File: src/rtl/slt.sv
// rtl/slt.sv - signed set-less-than comparator (out = a < b, two's complement)
module slt #(
    parameter int N = 32
) (
    input  logic [N-1:0] a,
    input  logic [N-1:0] b,
    output logic         out
);

    assign out = $signed(a) < $signed(b);

endmodule

File: src/rtl/slt_sort_engine.sv
// rtl/slt_sort_engine.sv - load/bubble-sort/drain engine built around one shared slt comparator
module slt_sort_engine #(
    parameter int N     = 32,
    parameter int DEPTH = 8
) (
    input  logic         clk,
    input  logic         rst,
    input  logic         in_valid,
    output logic         in_ready,
    input  logic [N-1:0] in_data,
    output logic         out_valid,
    input  logic         out_ready,
    output logic [N-1:0] out_data,
    output logic         busy
);

    localparam int AW = $clog2(DEPTH);

    typedef enum logic [1:0] {
        LOAD  = 2'd0,
        SORT  = 2'd1,
        DRAIN = 2'd2
    } state_t;

    state_t        state;
    state_t        state_nxt;
    logic [N-1:0]  mem [DEPTH];
    logic [AW-1:0] wr_ptr;
    logic [AW-1:0] rd_ptr;
    logic [AW-1:0] cmp_idx;
    logic [AW-1:0] idx_hi;
    logic [AW-1:0] pass_cnt;
    logic          swap_flag;
    logic          lt;
    logic          in_fire;
    logic          out_fire;
    logic          last_word;
    logic          last_out;
    logic          last_cmp;
    logic          last_pass;
    logic          sort_done;

    assign idx_hi    = cmp_idx + AW'(1);
    assign in_fire   = in_valid & in_ready;
    assign out_fire  = out_valid & out_ready;
    assign last_word = (wr_ptr == AW'(DEPTH - 1));
    assign last_out  = (rd_ptr == AW'(DEPTH - 1));
    assign last_cmp  = (cmp_idx == AW'(DEPTH - 2));
    assign last_pass = (pass_cnt == AW'(DEPTH - 1));
    // A pass ends clean only if neither earlier compares nor this final one swapped.
    assign sort_done = (state == SORT) && last_cmp && (!(swap_flag || lt) || last_pass);

    // The only ordering decision in the engine: is the upper neighbour strictly smaller?
    slt #(.N(N)) u_slt (
        .a   (mem[idx_hi]),
        .b   (mem[cmp_idx]),
        .out (lt)
    );

    // State register
    always_ff @(posedge clk or negedge rst) begin
        if (!rst) begin
            state <= LOAD;
        end else begin
            state <= state_nxt;
        end
    end

    // Next-state: fill, sort until a clean pass (or the pass cap), then drain
    always_comb begin
        state_nxt = state;
        case (state)
            LOAD:    if (in_fire && last_word) state_nxt = SORT;
            SORT:    if (sort_done) state_nxt = DRAIN;
            DRAIN:   if (out_fire && last_out) state_nxt = LOAD;
            default: state_nxt = LOAD;
        endcase
    end

    // Outputs decoded from state; out_data is held at zero outside DRAIN
    always_comb begin
        in_ready  = (state == LOAD);
        out_valid = (state == DRAIN);
        busy      = (state == SORT);
        out_data  = '0;
        if (state == DRAIN) begin
            out_data = mem[rd_ptr];
        end
    end

    // Pointers and sort bookkeeping; everything returns to zero when a sort finishes
    always_ff @(posedge clk or negedge rst) begin
        if (!rst) begin
            wr_ptr    <= '0;
            rd_ptr    <= '0;
            cmp_idx   <= '0;
            pass_cnt  <= '0;
            swap_flag <= 1'b0;
        end else begin
            if (in_fire) begin
                wr_ptr <= wr_ptr + AW'(1);
            end
            if (out_fire) begin
                rd_ptr <= rd_ptr + AW'(1);
            end
            if (state == SORT) begin
                if (sort_done) begin
                    cmp_idx   <= '0;
                    pass_cnt  <= '0;
                    swap_flag <= 1'b0;
                end else if (last_cmp) begin
                    cmp_idx   <= '0;
                    pass_cnt  <= pass_cnt + AW'(1);
                    swap_flag <= 1'b0;
                end else begin
                    cmp_idx <= idx_hi;
                    if (lt) begin
                        swap_flag <= 1'b1;
                    end
                end
            end
        end
    end

    // Storage: written on load handshakes, neighbours exchanged on a strict less-than
    always_ff @(posedge clk) begin
        if (in_fire) begin
            mem[wr_ptr] <= in_data;
        end else if ((state == SORT) && lt) begin
            mem[cmp_idx] <= mem[idx_hi];
            mem[idx_hi]  <= mem[cmp_idx];
        end
    end

endmodule

File: config.mk
export PLATFORM = asap7
export DESIGN_NAME = slt_sort_engine
export DESIGN_NICKNAME = d
export VERILOG_FILES = /design/src/rtl/slt.sv /design/src/rtl/slt_sort_engine.sv
export SDC_FILE = /design/constraint.sdc
export NUM_CORES = 1
export LEC_CHECK = 0
export BUFFER_PORTS_ARGS = -buffer_cell BUFx4_ASAP7_75t_R
export CAP_MARGIN = 10
export CELL_PAD_IN_SITES_DETAIL_PLACEMENT = 1
export CELL_PAD_IN_SITES_GLOBAL_PLACEMENT = 2
export CORE_ASPECT_RATIO = 2
export CORE_MARGIN = 1
export CORE_UTILIZATION = 38
export CORNER = TC
export DETAILED_ROUTE_END_ITERATION = 12
export PLACE_DENSITY = 0.77
export REMOVE_ABC_BUFFERS = 1
export SLEW_MARGIN = 40
export SYNTH_ARGS = -nofsm -noshare
export SYNTH_HDL_FRONTEND = slang
export SYNTH_SLANG_ARGS = --single-unit
File: constraint.sdc
# times in ps, capacitances in fF
create_clock -name clk -period 575 [get_ports clk]
set_input_delay 143.75 -clock clk [delete_from_list [all_inputs] [get_ports clk]]
set_output_delay 143.75 -clock clk [all_outputs]
set_load 5 [all_outputs]
File: asap7_excerpts/config.mk
# Excerpt of asap7/config.mk
# The design's config.mk overrides what is set with ?=.
export DONT_USE_CELLS          = *x1p*_ASAP7* *xp*_ASAP7*
export DONT_USE_CELLS          += SDF* ICG*
export IO_PLACER_H             ?= M4
export IO_PLACER_V             ?= M5
export PLACE_DENSITY ?= 0.60
export MIN_ROUTING_LAYER       ?= M2
export MIN_CLK_ROUTING_LAYER   ?= M4
export MAX_ROUTING_LAYER       ?= M7
File: asap7_excerpts/tech.lef
# Excerpt of asap7/lef/asap7_tech_1x_201209.lef
LAYER M1
  TYPE ROUTING ;
  DIRECTION VERTICAL ;
  PITCH 0.036 ;
  WIDTH 0.018 ;
END M1
LAYER M2
  TYPE ROUTING ;
  DIRECTION HORIZONTAL ;
  WIDTH 0.018 ;
  PITCH 0.045 0.036 ;
END M2
LAYER M3
  TYPE ROUTING ;
  DIRECTION VERTICAL ;
  PITCH 0.036 ;
  WIDTH 0.018 ;
END M3
LAYER M4
  TYPE ROUTING ;
  DIRECTION HORIZONTAL ;
  PITCH 0.048 ;
  WIDTH 0.024 ;
END M4
LAYER M5
  TYPE ROUTING ;
  DIRECTION VERTICAL ;
  PITCH 0.048 ;
  WIDTH 0.024 ;
END M5
LAYER M6
  TYPE ROUTING ;
  DIRECTION HORIZONTAL ;
  PITCH 0.064 ;
  WIDTH 0.032 ;
END M6
LAYER M7
  TYPE ROUTING ;
  DIRECTION VERTICAL ;
  PITCH 0.064 ;
  WIDTH 0.032 ;
  TYPE ROUTING ;
  DIRECTION VERTICAL ;
END M7
# Excerpt of asap7/lef/asap7sc7p5t_28_R_1x_220121a.lef
SITE asap7sc7p5t
  CLASS CORE ;
  SIZE 0.054 BY 0.270 ;
END asap7sc7p5t
File: asap7_excerpts/setRC.tcl
# Excerpt of asap7/setRC.tcl
# kohm/um and fF/um, for estimates until the routed wires are extracted.
set_layer_rc -layer M2 -resistance 4.62311E-02 -capacitance 1.84542E-01
set_layer_rc -layer M3 -resistance 3.63251E-02 -capacitance 1.53955E-01
set_layer_rc -layer M4 -resistance 2.03083E-02 -capacitance 1.89434E-01
set_layer_rc -layer M5 -resistance 1.93005E-02 -capacitance 1.71593E-01
set_layer_rc -layer M6 -resistance 1.18619E-02 -capacitance 1.76146E-01
set_layer_rc -layer M7 -resistance 1.25311E-02 -capacitance 1.47030E-01
set_wire_rc -signal -resistance 3.23151E-02 -capacitance 1.73323E-01
set_wire_rc -clock -resistance 5.13971E-02 -capacitance 1.44549E-01
File: asap7_excerpts/cells.lib
/* Excerpt of the cell library that the flow read, with its values unchanged. It holds, for a
   selection of cell families, the type with the most total area after synthesis of the first run.
   It also covers part of the worst setup path after synthesis of the first run. Some of that path's
   arcs have their delay table, with only the index points near the path's slews and loads. Units
   and nominal conditions, the same in each file, are given once. Other cells, attributes and tables
   are omitted. */
/* asap7/lib/NLDM/asap7sc7p5t_AO_RVT_TT_nldm_211120.lib.gz */
library (asap7sc7p5t_AO_RVT_TT_nldm_211120) {
  delay_model : table_lookup;
  capacitive_load_unit (1,ff);
  leakage_power_unit : "1pW";
  time_unit : "1ps";
  voltage_unit : "1V";
  nom_temperature : 25;
  nom_voltage : 0.7;
  operating_conditions (PVT_0P7V_25C) {
    process : 1;
    temperature : 25;
    voltage : 0.7;
  }
  lu_table_template (delay_template_7x7_x1) {
    variable_1 : input_net_transition;
    variable_2 : total_output_net_capacitance;
  }
  cell (AO21x1_ASAP7_75t_R) {
    area : 0.08748;
    leakage_power () {
      value : 121.333;
    }
    pin (Y) {
      direction : output;
      function : "(A1 * A2) + (B)";
    }
    pin (A1) {
      direction : input;
      capacitance : 0.556025;
      rise_capacitance : 0.556025;
      fall_capacitance : 0.547479;
    }
    pin (A2) {
      direction : input;
      capacitance : 0.57002;
      rise_capacitance : 0.57002;
      fall_capacitance : 0.56961;
    }
    pin (B) {
      direction : input;
      capacitance : 0.570737;
      rise_capacitance : 0.56451;
      fall_capacitance : 0.570737;
    }
  }
  cell (AO31x2_ASAP7_75t_R) {
    area : 0.23328;
    pin (Y) {
      direction : output;
      function : "(A1 * A2 * A3) + (B)";
      timing () {
        related_pin : "A1";
        timing_sense : positive_unate;
        timing_type : combinational;
        cell_rise (delay_template_7x7_x1) {
          index_1 ("10, 20, 40");
          index_2 ("1.44, 2.88");
          values ( \
            "21.9224, 25.5862", \
            "24.92, 28.5798", \
            "29.8125, 33.5195" \
          );
        }
      }
    }
    pin (A1) {
      direction : input;
      capacitance : 1.10756;
      rise_capacitance : 1.09548;
      fall_capacitance : 1.10756;
    }
    pin (A2) {
      direction : input;
      capacitance : 1.03094;
      rise_capacitance : 1.03094;
      fall_capacitance : 1.02899;
    }
    pin (A3) {
      direction : input;
      capacitance : 1.02065;
      rise_capacitance : 1.02065;
      fall_capacitance : 1.01781;
    }
    pin (B) {
      direction : input;
      capacitance : 0.911775;
      rise_capacitance : 0.911775;
      fall_capacitance : 0.910546;
    }
  }
}
/* asap7/lib/NLDM/asap7sc7p5t_INVBUF_RVT_TT_nldm_220122.lib.gz */
library (asap7sc7p5t_INVBUF_RVT_TT_nldm_211120) {
  lu_table_template (delay_template_7x7_x1) {
    variable_1 : input_net_transition;
    variable_2 : total_output_net_capacitance;
  }
  cell (BUFx2_ASAP7_75t_R) {
    area : 0.0729;
    leakage_power () {
      value : 136.426;
    }
    pin (Y) {
      direction : output;
      function : "A";
    }
    pin (A) {
      direction : input;
      capacitance : 0.534279;
      rise_capacitance : 0.534279;
      fall_capacitance : 0.53423;
    }
  }
  cell (BUFx3_ASAP7_75t_R) {
    area : 0.08748;
    pin (Y) {
      direction : output;
      function : "A";
      timing () {
        related_pin : "A";
        timing_sense : positive_unate;
        timing_type : combinational;
        cell_fall (delay_template_7x7_x1) {
          index_1 ("5, 10, 20");
          index_2 ("2.88, 5.76");
          values ( \
            "18.8667, 22.6254", \
            "20.5664, 24.3236", \
            "24.2364, 27.9728" \
          );
        }
      }
    }
    pin (A) {
      direction : input;
      capacitance : 0.62959;
      rise_capacitance : 0.62959;
      fall_capacitance : 0.629566;
    }
  }
}
/* asap7/lib/NLDM/asap7sc7p5t_OA_RVT_TT_nldm_211120.lib.gz */
library (asap7sc7p5t_OA_RVT_TT_nldm_211120) {
  lu_table_template (delay_template_7x7_x1) {
    variable_1 : input_net_transition;
    variable_2 : total_output_net_capacitance;
  }
  cell (OA211x2_ASAP7_75t_R) {
    area : 0.11664;
    leakage_power () {
      value : 158.446;
    }
    pin (Y) {
      direction : output;
      function : "(A1 * B * C) + (A2 * B * C)";
    }
    pin (A1) {
      direction : input;
      capacitance : 0.488092;
      rise_capacitance : 0.483123;
      fall_capacitance : 0.488092;
    }
    pin (A2) {
      direction : input;
      capacitance : 0.516908;
      rise_capacitance : 0.516651;
      fall_capacitance : 0.516908;
    }
    pin (B) {
      direction : input;
      capacitance : 0.393812;
      rise_capacitance : 0.393812;
      fall_capacitance : 0.387549;
    }
    pin (C) {
      direction : input;
      capacitance : 0.404454;
      rise_capacitance : 0.404454;
      fall_capacitance : 0.395856;
    }
  }
  cell (OA21x2_ASAP7_75t_R) {
    area : 0.10206;
    pin (Y) {
      direction : output;
      function : "(A1 * B) + (A2 * B)";
      timing () {
        related_pin : "A1";
        timing_sense : positive_unate;
        timing_type : combinational;
        cell_fall (delay_template_7x7_x1) {
          index_1 ("10, 20");
          index_2 ("1.44, 2.88, 5.76, 11.52");
          values ( \
            "25.1168, 28.5936, 34.3381, 44.4101", \
            "27.6404, 31.1131, 36.8611, 46.9376" \
          );
        }
      }
    }
    pin (A1) {
      direction : input;
      capacitance : 0.554684;
      rise_capacitance : 0.547145;
      fall_capacitance : 0.554684;
    }
    pin (A2) {
      direction : input;
      capacitance : 0.584891;
      rise_capacitance : 0.583924;
      fall_capacitance : 0.584891;
    }
    pin (B) {
      direction : input;
      capacitance : 0.572654;
      rise_capacitance : 0.572654;
      fall_capacitance : 0.565111;
    }
  }
}
/* asap7/lib/NLDM/asap7sc7p5t_SEQ_RVT_TT_nldm_220123.lib */
library (asap7sc7p5t_SEQ_RVT_TT_nldm_220123) {
  lu_table_template (delay_template_7x7) {
    variable_1 : input_net_transition;
    variable_2 : total_output_net_capacitance;
  }
  cell (DFFASRHQNx1_ASAP7_75t_R) {
    area : 0.37908;
    pin (QN) {
      direction : output;
      function : "IQN";
      timing () {
        related_pin : "CLK";
        timing_sense : non_unate;
        timing_type : rising_edge;
        cell_fall (delay_template_7x7) {
          index_1 ("5, 10");
          index_2 ("2.88, 5.76");
          values ( \
            "67.2161, 80.6453", \
            "68.9454, 82.3745" \
          );
        }
      }
    }
    pin (CLK) {
      direction : input;
      capacitance : 0.462899;
      rise_capacitance : 0.462899;
      fall_capacitance : 0.461096;
    }
    pin (D) {
      direction : input;
      capacitance : 0.561679;
      rise_capacitance : 0.561679;
      fall_capacitance : 0.558755;
    }
    pin (RESETN) {
      direction : input;
      capacitance : 0.73979;
      rise_capacitance : 0.73979;
      fall_capacitance : 0.737324;
    }
    pin (SETN) {
      direction : input;
      capacitance : 1.07945;
      rise_capacitance : 1.07724;
      fall_capacitance : 1.07945;
    }
    ff (IQN,IQNN) {
      clear : "!SETN";
      clocked_on : "CLK";
      next_state : "!D";
      preset : "!RESETN";
    }
  }
  cell (DFFHQNx1_ASAP7_75t_R) {
    area : 0.2916;
    leakage_power () {
      value : 229.737;
    }
    pin (QN) {
      direction : output;
      function : "IQN";
    }
    pin (CLK) {
      direction : input;
      capacitance : 0.474736;
      rise_capacitance : 0.474467;
      fall_capacitance : 0.474736;
    }
    pin (D) {
      direction : input;
      capacitance : 0.558822;
      rise_capacitance : 0.558822;
      fall_capacitance : 0.555706;
    }
    ff (IQN,IQNN) {
      clocked_on : "CLK";
      next_state : "!D";
    }
  }
}
/* asap7/lib/NLDM/asap7sc7p5t_SIMPLE_RVT_TT_nldm_211120.lib.gz */
library (asap7sc7p5t_SIMPLE_RVT_TT_nldm_211120) {
  lu_table_template (delay_template_7x7_x1) {
    variable_1 : input_net_transition;
    variable_2 : total_output_net_capacitance;
  }
  cell (NAND2x1_ASAP7_75t_R) {
    area : 0.08748;
    leakage_power () {
      value : 91.2355;
    }
    pin (Y) {
      direction : output;
      function : "(!A) + (!B)";
    }
    pin (A) {
      direction : input;
      capacitance : 0.990183;
      rise_capacitance : 0.990183;
      fall_capacitance : 0.953971;
    }
    pin (B) {
      direction : input;
      capacitance : 0.990331;
      rise_capacitance : 0.988843;
      fall_capacitance : 0.990331;
    }
  }
  cell (OR3x1_ASAP7_75t_R) {
    area : 0.08748;
    pin (Y) {
      direction : output;
      function : "(A) + (B) + (C)";
      timing () {
        related_pin : "C";
        timing_sense : positive_unate;
        timing_type : combinational;
        cell_fall (delay_template_7x7_x1) {
          index_1 ("10, 20");
          index_2 ("1.44, 2.88");
          values ( \
            "32.6708, 38.621", \
            "34.7543, 40.6799" \
          );
        }
      }
    }
    pin (A) {
      direction : input;
      capacitance : 0.591509;
      rise_capacitance : 0.591509;
      fall_capacitance : 0.589412;
    }
    pin (B) {
      direction : input;
      capacitance : 0.553062;
      rise_capacitance : 0.541743;
      fall_capacitance : 0.553062;
    }
    pin (C) {
      direction : input;
      capacitance : 0.553348;
      rise_capacitance : 0.540973;
      fall_capacitance : 0.553348;
    }
  }
}
# Use of the excerpt's cells after synthesis of the first run
# synth_cells_by_type
cell	count	area_um2
DFFHQNx1	256	74.650
OA211x2	297	34.642
NAND2x1	291	25.457
AO21x1	205	17.933
BUFx2	219	15.965
OR3x1	166	14.522
OA21x2	118	12.043
DFFASRHQNx1	15	5.686
AO31x2	12	2.799
BUFx3	30	2.624
other types (38)	1008	104.670
all cells	2617	310.991

# Cell delays on the worst setup path before layout of the first run
# Ideal clock, no wire load.
# synth_launch
path_kind	flip-flop to flip-flop
launch_clk_at_ps	0.0
# synth_path_arcs
cell	arc	edges	in_slew_ps	load_fF	cell_delay_ps
DFFASRHQNx1	CLK to QN	rise to fall	0.0	3.73	69.5
BUFx2	A to Y	fall to fall	43.6	5.39	38.9
OA211x2	C to Y	fall to fall	23.2	0.49	40.6
OA33x2	A2 to Y	fall to fall	12.3	1.20	41.4
BUFx6f	A to Y	fall to fall	16.1	5.62	22.0
OR3x1	C to Y	fall to fall	11.2	2.34	36.6
OA211x2	C to Y	fall to fall	23.3	0.90	41.8
OA211x2	C to Y	fall to fall	13.7	0.52	37.3
OA211x2	A2 to Y	fall to fall	12.4	0.49	31.0
OA211x2	A1 to Y	fall to fall	12.3	0.63	31.2
BUFx3	A to Y	fall to fall	12.8	4.65	23.9
OA21x2	A1 to Y	fall to fall	15.1	1.20	25.8
BUFx6f	A to Y	fall to fall	10.8	6.43	20.7
OA21x2	A1 to Y	fall to fall	12.0	3.78	30.9
BUFx2	A to Y	fall to fall	19.2	9.41	37.9
NAND2x1	A to Y	fall to rise	35.6	3.29	32.1
AO31x2	A1 to Y	rise to rise	39.7	0.56	27.5
# synth_path_end
arrival_ps	589.1
required_time_ps	555.2
path_slack_ps	-33.9

==> results of run 1 <==
-- cells in the final DEF (no fill, tap or decap), drive strengths merged, types with 10 or more instances in the layout --
cell	count
OAI22	10
BUF	600
AOI22	21
AND3	83
TIEHI	15
INV	231
AOI21	27
NOR2	80
AO21	205
OA21	118
AND4	16
OR2	38
AO22	25
AO32	94
AO222	50
OA211	297
AO31	12
AOI221	18
DFFASRHQN	15
NAND2	291
OR3	166
XNOR2	21
OA22	12
AND2	112
OAI21	32
DFFHQN	256
AOI211	19
AO211	11
AO221	63
-- routing by layer --
layer | share of wire [%] | up-vias | wire length [um] | global-route usage, %
M5 | 7.5 | 12 | 1074 | 8.068
M4 | 12 | 518 | 1700 | 3.469
M1 | - | 10353 | - | -
M6 | 0.077 | 2 | 11 | 0
M3 | 53 | 2737 | 7626 | 38.65
M7 | 0.035 | - | 5 | 0.05854
M2 | 27 | 17605 | 3887 | 31.64
-- worst max-delay path, delay by kind of cell, from the launching register on --
kind | cells | cell delay, ps
AOI/OAI and AO/OA | 10 | 312
buffers and inverters | 8 | 196
DFF | 1 | 65
and+or+nand+nor | 2 | 50
-- synth_stat cells, types with 16 or more instances --
| library cell | count | share of area, % |
|---|---|---|
| INVx1 | 226 | 3.2 |
| AO221x1 | 63 | 3.0 |
| AO32x1 | 94 | 3.5 |
| BUFx2 | 219 | 5.1 |
| AO21x1 | 205 | 5.8 |
| DFFHQNx1 | 256 | 24 |
| OA21x2 | 118 | 3.9 |
| OR3x1 | 166 | 4.7 |
| NAND2x1 | 291 | 8.2 |
| NOR2x1 | 79 | 2.2 |
| AOI22x1 | 21 | 0.98 |
| AND3x1 | 83 | 2.3 |
| XNOR2x2 | 20 | 1.0 |
| AOI21x1 | 27 | 1.0 |
| OR2x2 | 38 | 1.1 |
| AND2x2 | 107 | 3.0 |
| AOI221x1 | 18 | 1.2 |
| OAI21x1 | 32 | 1.2 |
| AO222x2 | 50 | 2.8 |
| OA211x2 | 297 | 11 |
| AND4x1 | 16 | 0.53 |
| AO22x1 | 24 | 1.0 |
| AOI211x1 | 19 | 1.1 |
| BUFx3 | 30 | 0.84 |
-- worst max path at each step --
stage / from / to / depth (start not counted)
floorplan: cmp_idx[1]$_DFFE_PN0P_ / mem[7][1]$_DFFE_PP_ / 12
global placement: cmp_idx[0]$_DFFE_PN0P_ / mem[4][19]$_DFFE_PP_ / 15
detailed placement: cmp_idx[0]$_DFFE_PN0P_ / mem[4][20]$_DFFE_PP_ / 15
CTS: cmp_idx[1]$_DFFE_PN0P_ / mem[1][24]$_DFFE_PP_ / 17
global route: cmp_idx[1]$_DFFE_PN0P_ / mem[0][1]$_DFFE_PP_ / 20
finish: cmp_idx[1]$_DFFE_PN0P_ / mem[0][1]$_DFFE_PP_ / 20
-- cells by family after synthesis --
family          Yosys count  synth area share [%]
compound gates         1028                 40.10
xor+xnor                 28                 1.449
fa+ha+maj                 8                0.3376
buf+inv                 486                 9.644
flops                   271                 25.83
other cells               1               0.01406
simple gates            795                 22.62
-- layout make-up --
cell class / instances / area [um^2]
clock buffers: 23 / 6.401
well taps: 298 / 8.690
flip-flops and latches: 271 / 80.34
fillers: 5329 / 434.3
repair buffers: 577 / 66.92
multi-input cells: 1863 / 204.4
tie cells: 15 / 0.6561
inverters: 228 / 10.07
clock inverters: 4 / 0.6707
-- timing repair --
item / 4_1_cts / 5_1_grt
resized for setup: 82 / 132
endpoints found under the setup margin: 263 / 270
setup buffers: 17 / 43
pin swaps: 13 / 54
cloned: 10 / 18
-- sequential cells by signal, summed over array words and instances, names as in the netlist --
name       count
rd_ptr         3
cmp_idx        3
mem          256
wr_ptr         3
pass_cnt       3
state          2
swap_flag      1
-- metrics by stage --
step | setup slack, ps | hold slack (ps) | std cells
2_1_floorplan | -2060 | 54.87 | 2373
3_3_place_gp | -71.96 | 57.25 | 3162
3_5_place_dp | -80.23 | 57.07 | 3165
4_1_cts | -47.17 | 51.21 | 3219
5_1_grt | -80.01 | 51.14 | 3279
6_report | -77.76 | 54.44 | 3279
==> flow_summary.ini, run 1 <==
[outcome]
status = finished with violations
violations = setup timing

[grt]
grt_start_max_net_pins = 52
grt_usage_pct = 16.99
grt_pass1_vias = 27360
grt-ovfl-total = 0
grt_pass1_wl_mm = 18.67

[worst_setup_path]
reg2regPathDepth = 20
slowest_stage = DFFASRHQNx1
cp_slowest_stage_delay_ps = 65
crit_fanout = 8
cp-start-kind = register
end_kind = register
cpMostUsedCell = BUFx6f
timing.rr.end = mem[0][1]$_DFFE_PP_
cp.required_ps = 661
critical_path_class = register to register
r2r_setup_slack_ps = -78
r2r-start = cmp_idx[1]$_DFFE_PN0P_
cp.arrival_ps = 739
cp_cell_sequence = BUFx6f, BUFx16f, BUFx6f, BUFx12f, NAND2x2, OA211x2, OR3x1, OA211x2, AOI211x1, AO32x1, AO221x1, OA211x2, OAI21x1, BUFx6f, BUFx12f, AO21x2, BUFx6f, BUFx12f, OA21x2, AO32x1

[sta]
layout_min_cycle_time_ps = 652.8
slew_headroom_pct = 40.14
rsz0062_at_grt = true
period_share_pct = 113.5
tightest_slew_ps = 191.5
final_max_slew_viol_count = 0
final.setup.worst_slack_ps = -77.76
setup_violations = 257
hold_viol = 0
finalSetupTns_ps = -16618
fmax_ghz = 1.532
skew_ps = 10.96

[floorplanning]
ios = 71
die_w_um = 22.23
die_y_um = 42.46
rows = 149
die-area_um2 = 943.7
core_area_um2 = 812.5
start_util_pct = 38.28

[routing]
first_iter_violations = 861
avgViaCountPerCell = 9.523
drtAntennaViolNets = 0
firstDrtPassIters = 4
drc = 0
route.vias.total = 31227
drt_wl_total_mm = 14.31
post_drt_wl_per_cell_um = 4.363

[worst_hold_path]
hold_class = input port to async pin

[layout]
final_area_um2 = 378.2
area_delta_synth_final_pct = 21.60
fin_nets = 3008
utilization_pct = 46.55
drive_gt1_share_pct = 45.62
insertedDiodeCount = 0

[logic_synthesis]
synthArstFlopShare_pct = 5.535
synth.distinct_cells = 48
ys_seq_area_share_pct = 25.83
syn_inst = 2617
ys.flop_type = DFFHQNx1
netlist_area_um2 = 311.0
avgSynthCellArea_um2 = 0.1188
yosys_warnings = 1
ys_ff_latch = 271

[clock_tree]
clk_latency_ps = 94
cts_sinks = 271
clkSlewWorstSetupHoldPaths_ps = 20
clockBufferDepth = 3
h-tree-depth = 1
ctsHoldBuffers = 0
cts-root-buf = BUFx8
cts_tree = built
cts-buffers-inserted = 16

[placement]
postPlaceCellArea_um2 = 352.0
io_buffers = 70
globalplace.congestion = 0.6572
dpl.hpwl_mm = 9.985

[job]
drv_cap = 0
Power of run 1 is left out: the tool's default activity adds up to more than one toggle a clock period on the data nets, which glitch-free logic cannot reach.
==> inputs of run 2 (changes only) <==
--- a/config.mk
+++ b/config.mk
@@ -9,10 +9,10 @@
 export CAP_MARGIN = 10
 export CELL_PAD_IN_SITES_DETAIL_PLACEMENT = 1
 export CELL_PAD_IN_SITES_GLOBAL_PLACEMENT = 2
-export CORE_ASPECT_RATIO = 2
 export CORE_MARGIN = 1
 export CORE_UTILIZATION = 38
 export CORNER = TC
+export CTS_BUF_LIST = BUFx4_ASAP7_75t_R BUFx8_ASAP7_75t_R BUFx16f_ASAP7_75t_R
 export DETAILED_ROUTE_END_ITERATION = 12
 export PLACE_DENSITY = 0.77
 export REMOVE_ABC_BUFFERS = 1
==> run 2 against run 1 <==
Effect of this change: highest routed layer is now M6; hold slack lost 3.0 ps; sequential share of layout area fell by 0.62 points; first-iteration DRC count grew 1.5%; global-route usage decreased by 0.47 points; clock-buffer cell count unchanged; cell count up 0.73%; design area rose by 3.0%; clock skew shrank 0.58 ps; maximum frequency down 0.89%; the flow still finishes with violations (setup timing); register-to-register slack got worse by 6 ps; non-clock buffer count increased by 55.
==> flow_summary.ini, run 2 (synthesis gave the netlist of run 1 again) <==
[outcome]
status = finished with violations
violations = setup timing

[floorplanning]
die_y_um = 30.61
ios = 71
core_area_um2 = 809.8
start_util_pct = 38.40
die-area_um2 = 936.8
rows = 105
die_w_um = 30.61

[layout]
area_delta_synth_final_pct = 25.25
top_register = mem
final_cell_mix = BUFx3 (309), OA211x2 (297), NAND2x1 (277)
drive_gt1_share_pct = 46.97
insertedDiodeCount = 0
largest_reg_flops = 256
layout_commonest_cell = BUFx3
fin_nets = 3064
stdcell_count = 3303

[clock_tree]
cts_tree = built
clk_latency_ps = 94
clockBufferDepth = 3
cts_sinks = 271
cts-buffers-inserted = 19
h-tree-depth = 1
clkSlewWorstSetupHoldPaths_ps = 21
cts-root-buf = BUFx8

[grt]
grt-ovfl-total = 0
busiest_layer = M2
grt_start_max_net_pins = 151
grt_pass1_wl_mm = 18.32
m2_usage_pct = 37.43
grt.m4_usage_pct = 4.908
grt_usage_pct = 16.52
grt_use_m3_pct = 34.22
grt_pass1_vias = 26799

[sta]
skew_ps = 10.38
final.setup.worst_slack_ps = -83.60
hold_viol = 0
period_share_pct = 114.5
timing.hold.ws_ps = 51.42
slew_headroom_pct = 49.16
setup_violations = 261
layout_min_cycle_time_ps = 658.6
tightest_slew_ps = 162.7
final_max_slew_viol_count = 0
rsz0062_at_grt = true
fmax_ghz = 1.518

[worst_setup_path]
cp.required_ps = 656
cp.arrival_ps = 740
crit_fanout = 56
critical_path_class = register to register
end_kind = register
cp-start-kind = register

[placement]
globalplace.congestion = 0.6436
io_buffers = 70
dp_cells = 3119
dpl.hpwl_mm = 8.884

[routing]
post_drt_wl_per_cell_um = 4.247
drtAntennaViolNets = 0
drc = 0
route.vias.total = 31975
drt_wl_total_mm = 14.03
avgViaCountPerCell = 9.681
first_iter_violations = 874
firstDrtPassIters = 5

[worst_hold_path]
hold_class = input port to async pin

[job]
drv_cap = 0
[run 2: cell types whose count changed in the layout (fill, tap and decap cells not counted), sizes merged]
cell | before | now
INV | 231 | 238
AND2 | 112 | 108
OA21 | 118 | 119
BUF | 600 | 655
CKINVDC | 1 | 0
XNOR2 | 21 | 22
[run 2: layer usage]
metal / vias up / routed length, um / share of wire, %
M7: - / 0 / 0
M6: 0 / 12 / 0.086
M5: 12 / 581 / 4.1
M4: 447 / 2417 / 17
M3: 3278 / 6620 / 47
M2: 17771 / 4397 / 31
M1: 10467 / - / -
[run 2: final timing paths]
kind                                   startpoint                     end  slack, ps  cells after the start
hold reg to reg              mem[7][10]$_DFFE_PP_    mem[7][10]$_DFFE_PP_         57                      1
setup reg to reg           cmp_idx[1]$_DFFE_PN0P_    mem[4][26]$_DFFE_PP_        -84                     19
hold / removal                                rst   swap_flag$_DFFE_PN0P_         51                      1
max in group asynchronous                     rst  cmp_idx[1]$_DFFE_PN0P_        496                      1
min in group clk             mem[7][10]$_DFFE_PP_    mem[7][10]$_DFFE_PP_         57                      1
setup / recovery           cmp_idx[1]$_DFFE_PN0P_    mem[4][26]$_DFFE_PP_        -84                     19
[run 2: area by class of cell]
class                           count  area, um^2
Clock inverter                     10      0.8894
Timing Repair Buffer              632       78.12
Inverter                          228       10.10
Clock buffer                       23       6.648
Fill cell                        5279       420.3
Sequential cell                   271       80.34
Tap cell                          263       7.669
Tie cell                           15      0.6561
Multi-Input combinational cell   1861       205.1
[run 2: what timing repair did]
action,4_1_cts,5_1_grt
resized for setup,211,157
pin swaps,76,97
hold buffers,0,0
setup endpoints to repair,293,288
gates cloned,20,22
setup buffers,79,44
[run 2: through the flow]
stage	TNS, ps	cell area (um^2)	util [%]	setup WS (ps)
floorplan	-534234	291.6	-	-2060
global placement	-10632	350.0	43.21	-58.14
detailed placement	-11753	350.0	43.22	-63.92
CTS	-9140	376.7	46.51	-48.17
global route	-17799	389.5	48.10	-83.47
finish	-17270	389.5	48.10	-83.60
[run 2: worst max-delay path, stage by stage (launching register included)]
cell and delay (ps):
DFFASRHQNx1 66, BUFx3 28, BUFx6f 23, BUFx16f 27
AND2x4 38, AO211x2 25, AO33x2 41, AND4x1 20
AO221x1 37, AO31x2 25, AO21x1 27, OR4x2 55
OAI21x1 23, BUFx3 26, BUFx6f 21, BUFx6f 18
AND2x4 23, NOR2x2 25, BUFx6f 31, AO222x2 42
Power of run 2 is left out for the same reason.
==> inputs of run 3 (changes only) <==
--- a/config.mk
+++ b/config.mk
@@ -10,11 +10,11 @@
 export CELL_PAD_IN_SITES_DETAIL_PLACEMENT = 1
 export CELL_PAD_IN_SITES_GLOBAL_PLACEMENT = 2
 export CORE_MARGIN = 1
-export CORE_UTILIZATION = 38
+export CORE_UTILIZATION = 35
 export CORNER = TC
 export CTS_BUF_LIST = BUFx4_ASAP7_75t_R BUFx8_ASAP7_75t_R BUFx16f_ASAP7_75t_R
 export DETAILED_ROUTE_END_ITERATION = 12
-export PLACE_DENSITY = 0.77
+export PLACE_DENSITY = 0.72
 export REMOVE_ABC_BUFFERS = 1
 export SLEW_MARGIN = 40
 export SYNTH_ARGS = -nofsm -noshare
==> run 3 against run 2 <==
Effect of this change: the flow still finishes with violations (setup timing); cell count shrank 1.6%; via count shrank 2.7%; clock skew grew 1.1 ps; critical path depth shrank 1; maximum frequency grew 0.96%; global-route usage shrank 1.1 points; first-iteration DRC count grew 15%.
==> flow_summary.ini, run 3 (synthesis gave the netlist of run 1 again) <==
[clock_tree]
cts_tree = built
clkSlewWorstSetupHoldPaths_ps = 24
cts-buffers-inserted = 19
cts-root-buf = BUFx8
clockBufferDepth = 3
cts_sinks = 271
ctsHoldBuffers = 0
clk_latency_ps = 94
h-tree-depth = 1

[layout]
layout_commonest_cell = BUFx3
fillers = 5532
top_register = mem
insertedDiodeCount = 0
fin_nets = 2998
multi_input_area_um2 = 204.0
largest_reg_flops = 256
final_area_um2 = 376.1
final_cell_mix = BUFx3 (301), OA211x2 (297), NAND2x1 (284)
drive_gt1_share_pct = 45.63
stdcell_count = 3250
area_delta_synth_final_pct = 20.94
ff_latch_area_um2 = 80.34

[worst_setup_path]
cpMostUsedCell = OA211x2
cp_slowest_stage_delay_ps = 80
cp_cell_sequence = BUFx6f, INVx8, BUFx12f, OA211x2, OA33x2, OR3x1, OA211x2, OA211x2, OA211x2, OA211x2, OAI21x1, BUFx6f, BUFx12f, BUFx6f, AO21x2, BUFx6f, OA21x2, AO32x1
slowest_stage = DFFASRHQNx1
cp.depth = 18
reg2regPathDepth = 18
cp-start-kind = register
cp.arrival_ps = 727
crit_family = compound AO/OA/AOI/OAI gates
cp.required_ps = 649
end_kind = register
critical_path_class = register to register
critical_path_buf_inv_count = 7
crit_fanout = 8

[sta]
final_max_slew_viol_count = 0
hold_viol = 0
fmax_ghz = 1.533
setup_violations = 290
rsz0062_at_grt = true
period_share_pct = 113.4
skew_ps = 11.53
slew_headroom_pct = 39.63
layout_min_cycle_time_ps = 652.3
tightest_slew_ps = 193.2
final.setup.worst_slack_ps = -77.30

[floorplanning]
die-area_mm2 = 0.001012
core_area_um2 = 883.7
start_util_pct = 35.19
rows = 110
ios = 71
die_y_um = 31.81
die_w_um = 31.81

[placement]
dpl.hpwl_mm = 8.966
postPlaceCellArea_um2 = 347.5
io_buffers = 70
globalplace.congestion = 0.6321
dp_cells = 3110

[grt]
grt_pass1_wl_mm = 18.38
grt_usage_pct = 15.45
busiest_layer = M2
m2_usage_pct = 35.24
grt-ovfl-total = 0
grt.m4_usage_pct = 5.147
grt_start_max_net_pins = 60
grt_pass1_vias = 26461
grt_use_m3_pct = 31.73

[routing]
firstDrtPassIters = 6
drc = 0
route.vias.total = 31121
first_iter_violations = 1002
drtAntennaViolNets = 0
post_drt_wl_per_cell_um = 4.209
drt_wl_total_mm = 13.68
avgViaCountPerCell = 9.576

[worst_hold_path]
hold_class = input port to async pin

[job]
drv_cap = 0

[outcome]
violations = setup timing
status = finished with violations
## run 3: path summary, 6_finish.rpt
check                                       start               endpoint  slack (ps)
max                        cmp_idx[0]$_DFFE_PN0P_   mem[0][24]$_DFFE_PP_         -77
max in group asynchronous                     rst  swap_flag$_DFFE_PN0P_         494
max reg2reg                cmp_idx[0]$_DFFE_PN0P_   mem[0][24]$_DFFE_PP_         -77
min reg2reg                  mem[7][10]$_DFFE_PP_   mem[7][10]$_DFFE_PP_          58
min in group clk             mem[7][10]$_DFFE_PP_   mem[7][10]$_DFFE_PP_          58
min                                           rst  wr_ptr[0]$_DFFE_PN0P_          56
## run 3: layout make-up
type                    instances  share of cell area, %
multi-input cells            1863                  54.25
flip-flops and latches        271                  21.36
repair buffers                564                  17.46
inverters                     228                  2.702
well taps                     276                  2.140
clock buffers                  27                  1.818
tie cells                      15                 0.1744
clock inverters                 6                0.09691
## run 3: routing by layer
| layer | up-vias | part of all wire [%] | wire length [um] |
|---|---|---|---|
| M1 | 10337 | - | - |
| M2 | 17648 | 34 | 4675 |
| M3 | 2839 | 48 | 6601 |
| M4 | 291 | 15 | 1995 |
| M5 | 4 | 2.9 | 402 |
| M6 | 2 | 0.0073 | 1 |
| M7 | - | 0.029 | 4 |
## run 3: worst register-to-register path: cells and delay by family, from the launching register on
family	cells	stage delay, ps
simple gates	1	34
buf+inv	7	170
compound gates	10	351
flops	1	80
## run 3: repair_timing
action / in CTS / in global routing
pin swaps: 52 / 42
gates cloned: 23 / 7
endpoints found under the hold margin: 0 / 0
setup buffers: 54 / 24
resized for setup: 179 / 71
endpoints found under the setup margin: 283 / 293
## run 3: per-stage QoR
| stage | setup slack (ps) | hold slack, ps | setup TNS, ps | util [%] |
|---|---|---|---|---|
| after floorplan | -2060 | 54.87 | -534234 | - |
| after global placement | -60.02 | 56.92 | -11549 | 39.32 |
| after detailed placement | -69.46 | 58.11 | -13623 | 39.32 |
| after CTS | -53.26 | 54.24 | -9730 | 41.85 |
| after global routing | -79.00 | 52.46 | -17109 | 42.56 |
| final | -77.30 | 56.44 | -16329 | 42.56 |
Power of run 3 is left out for the same reason.
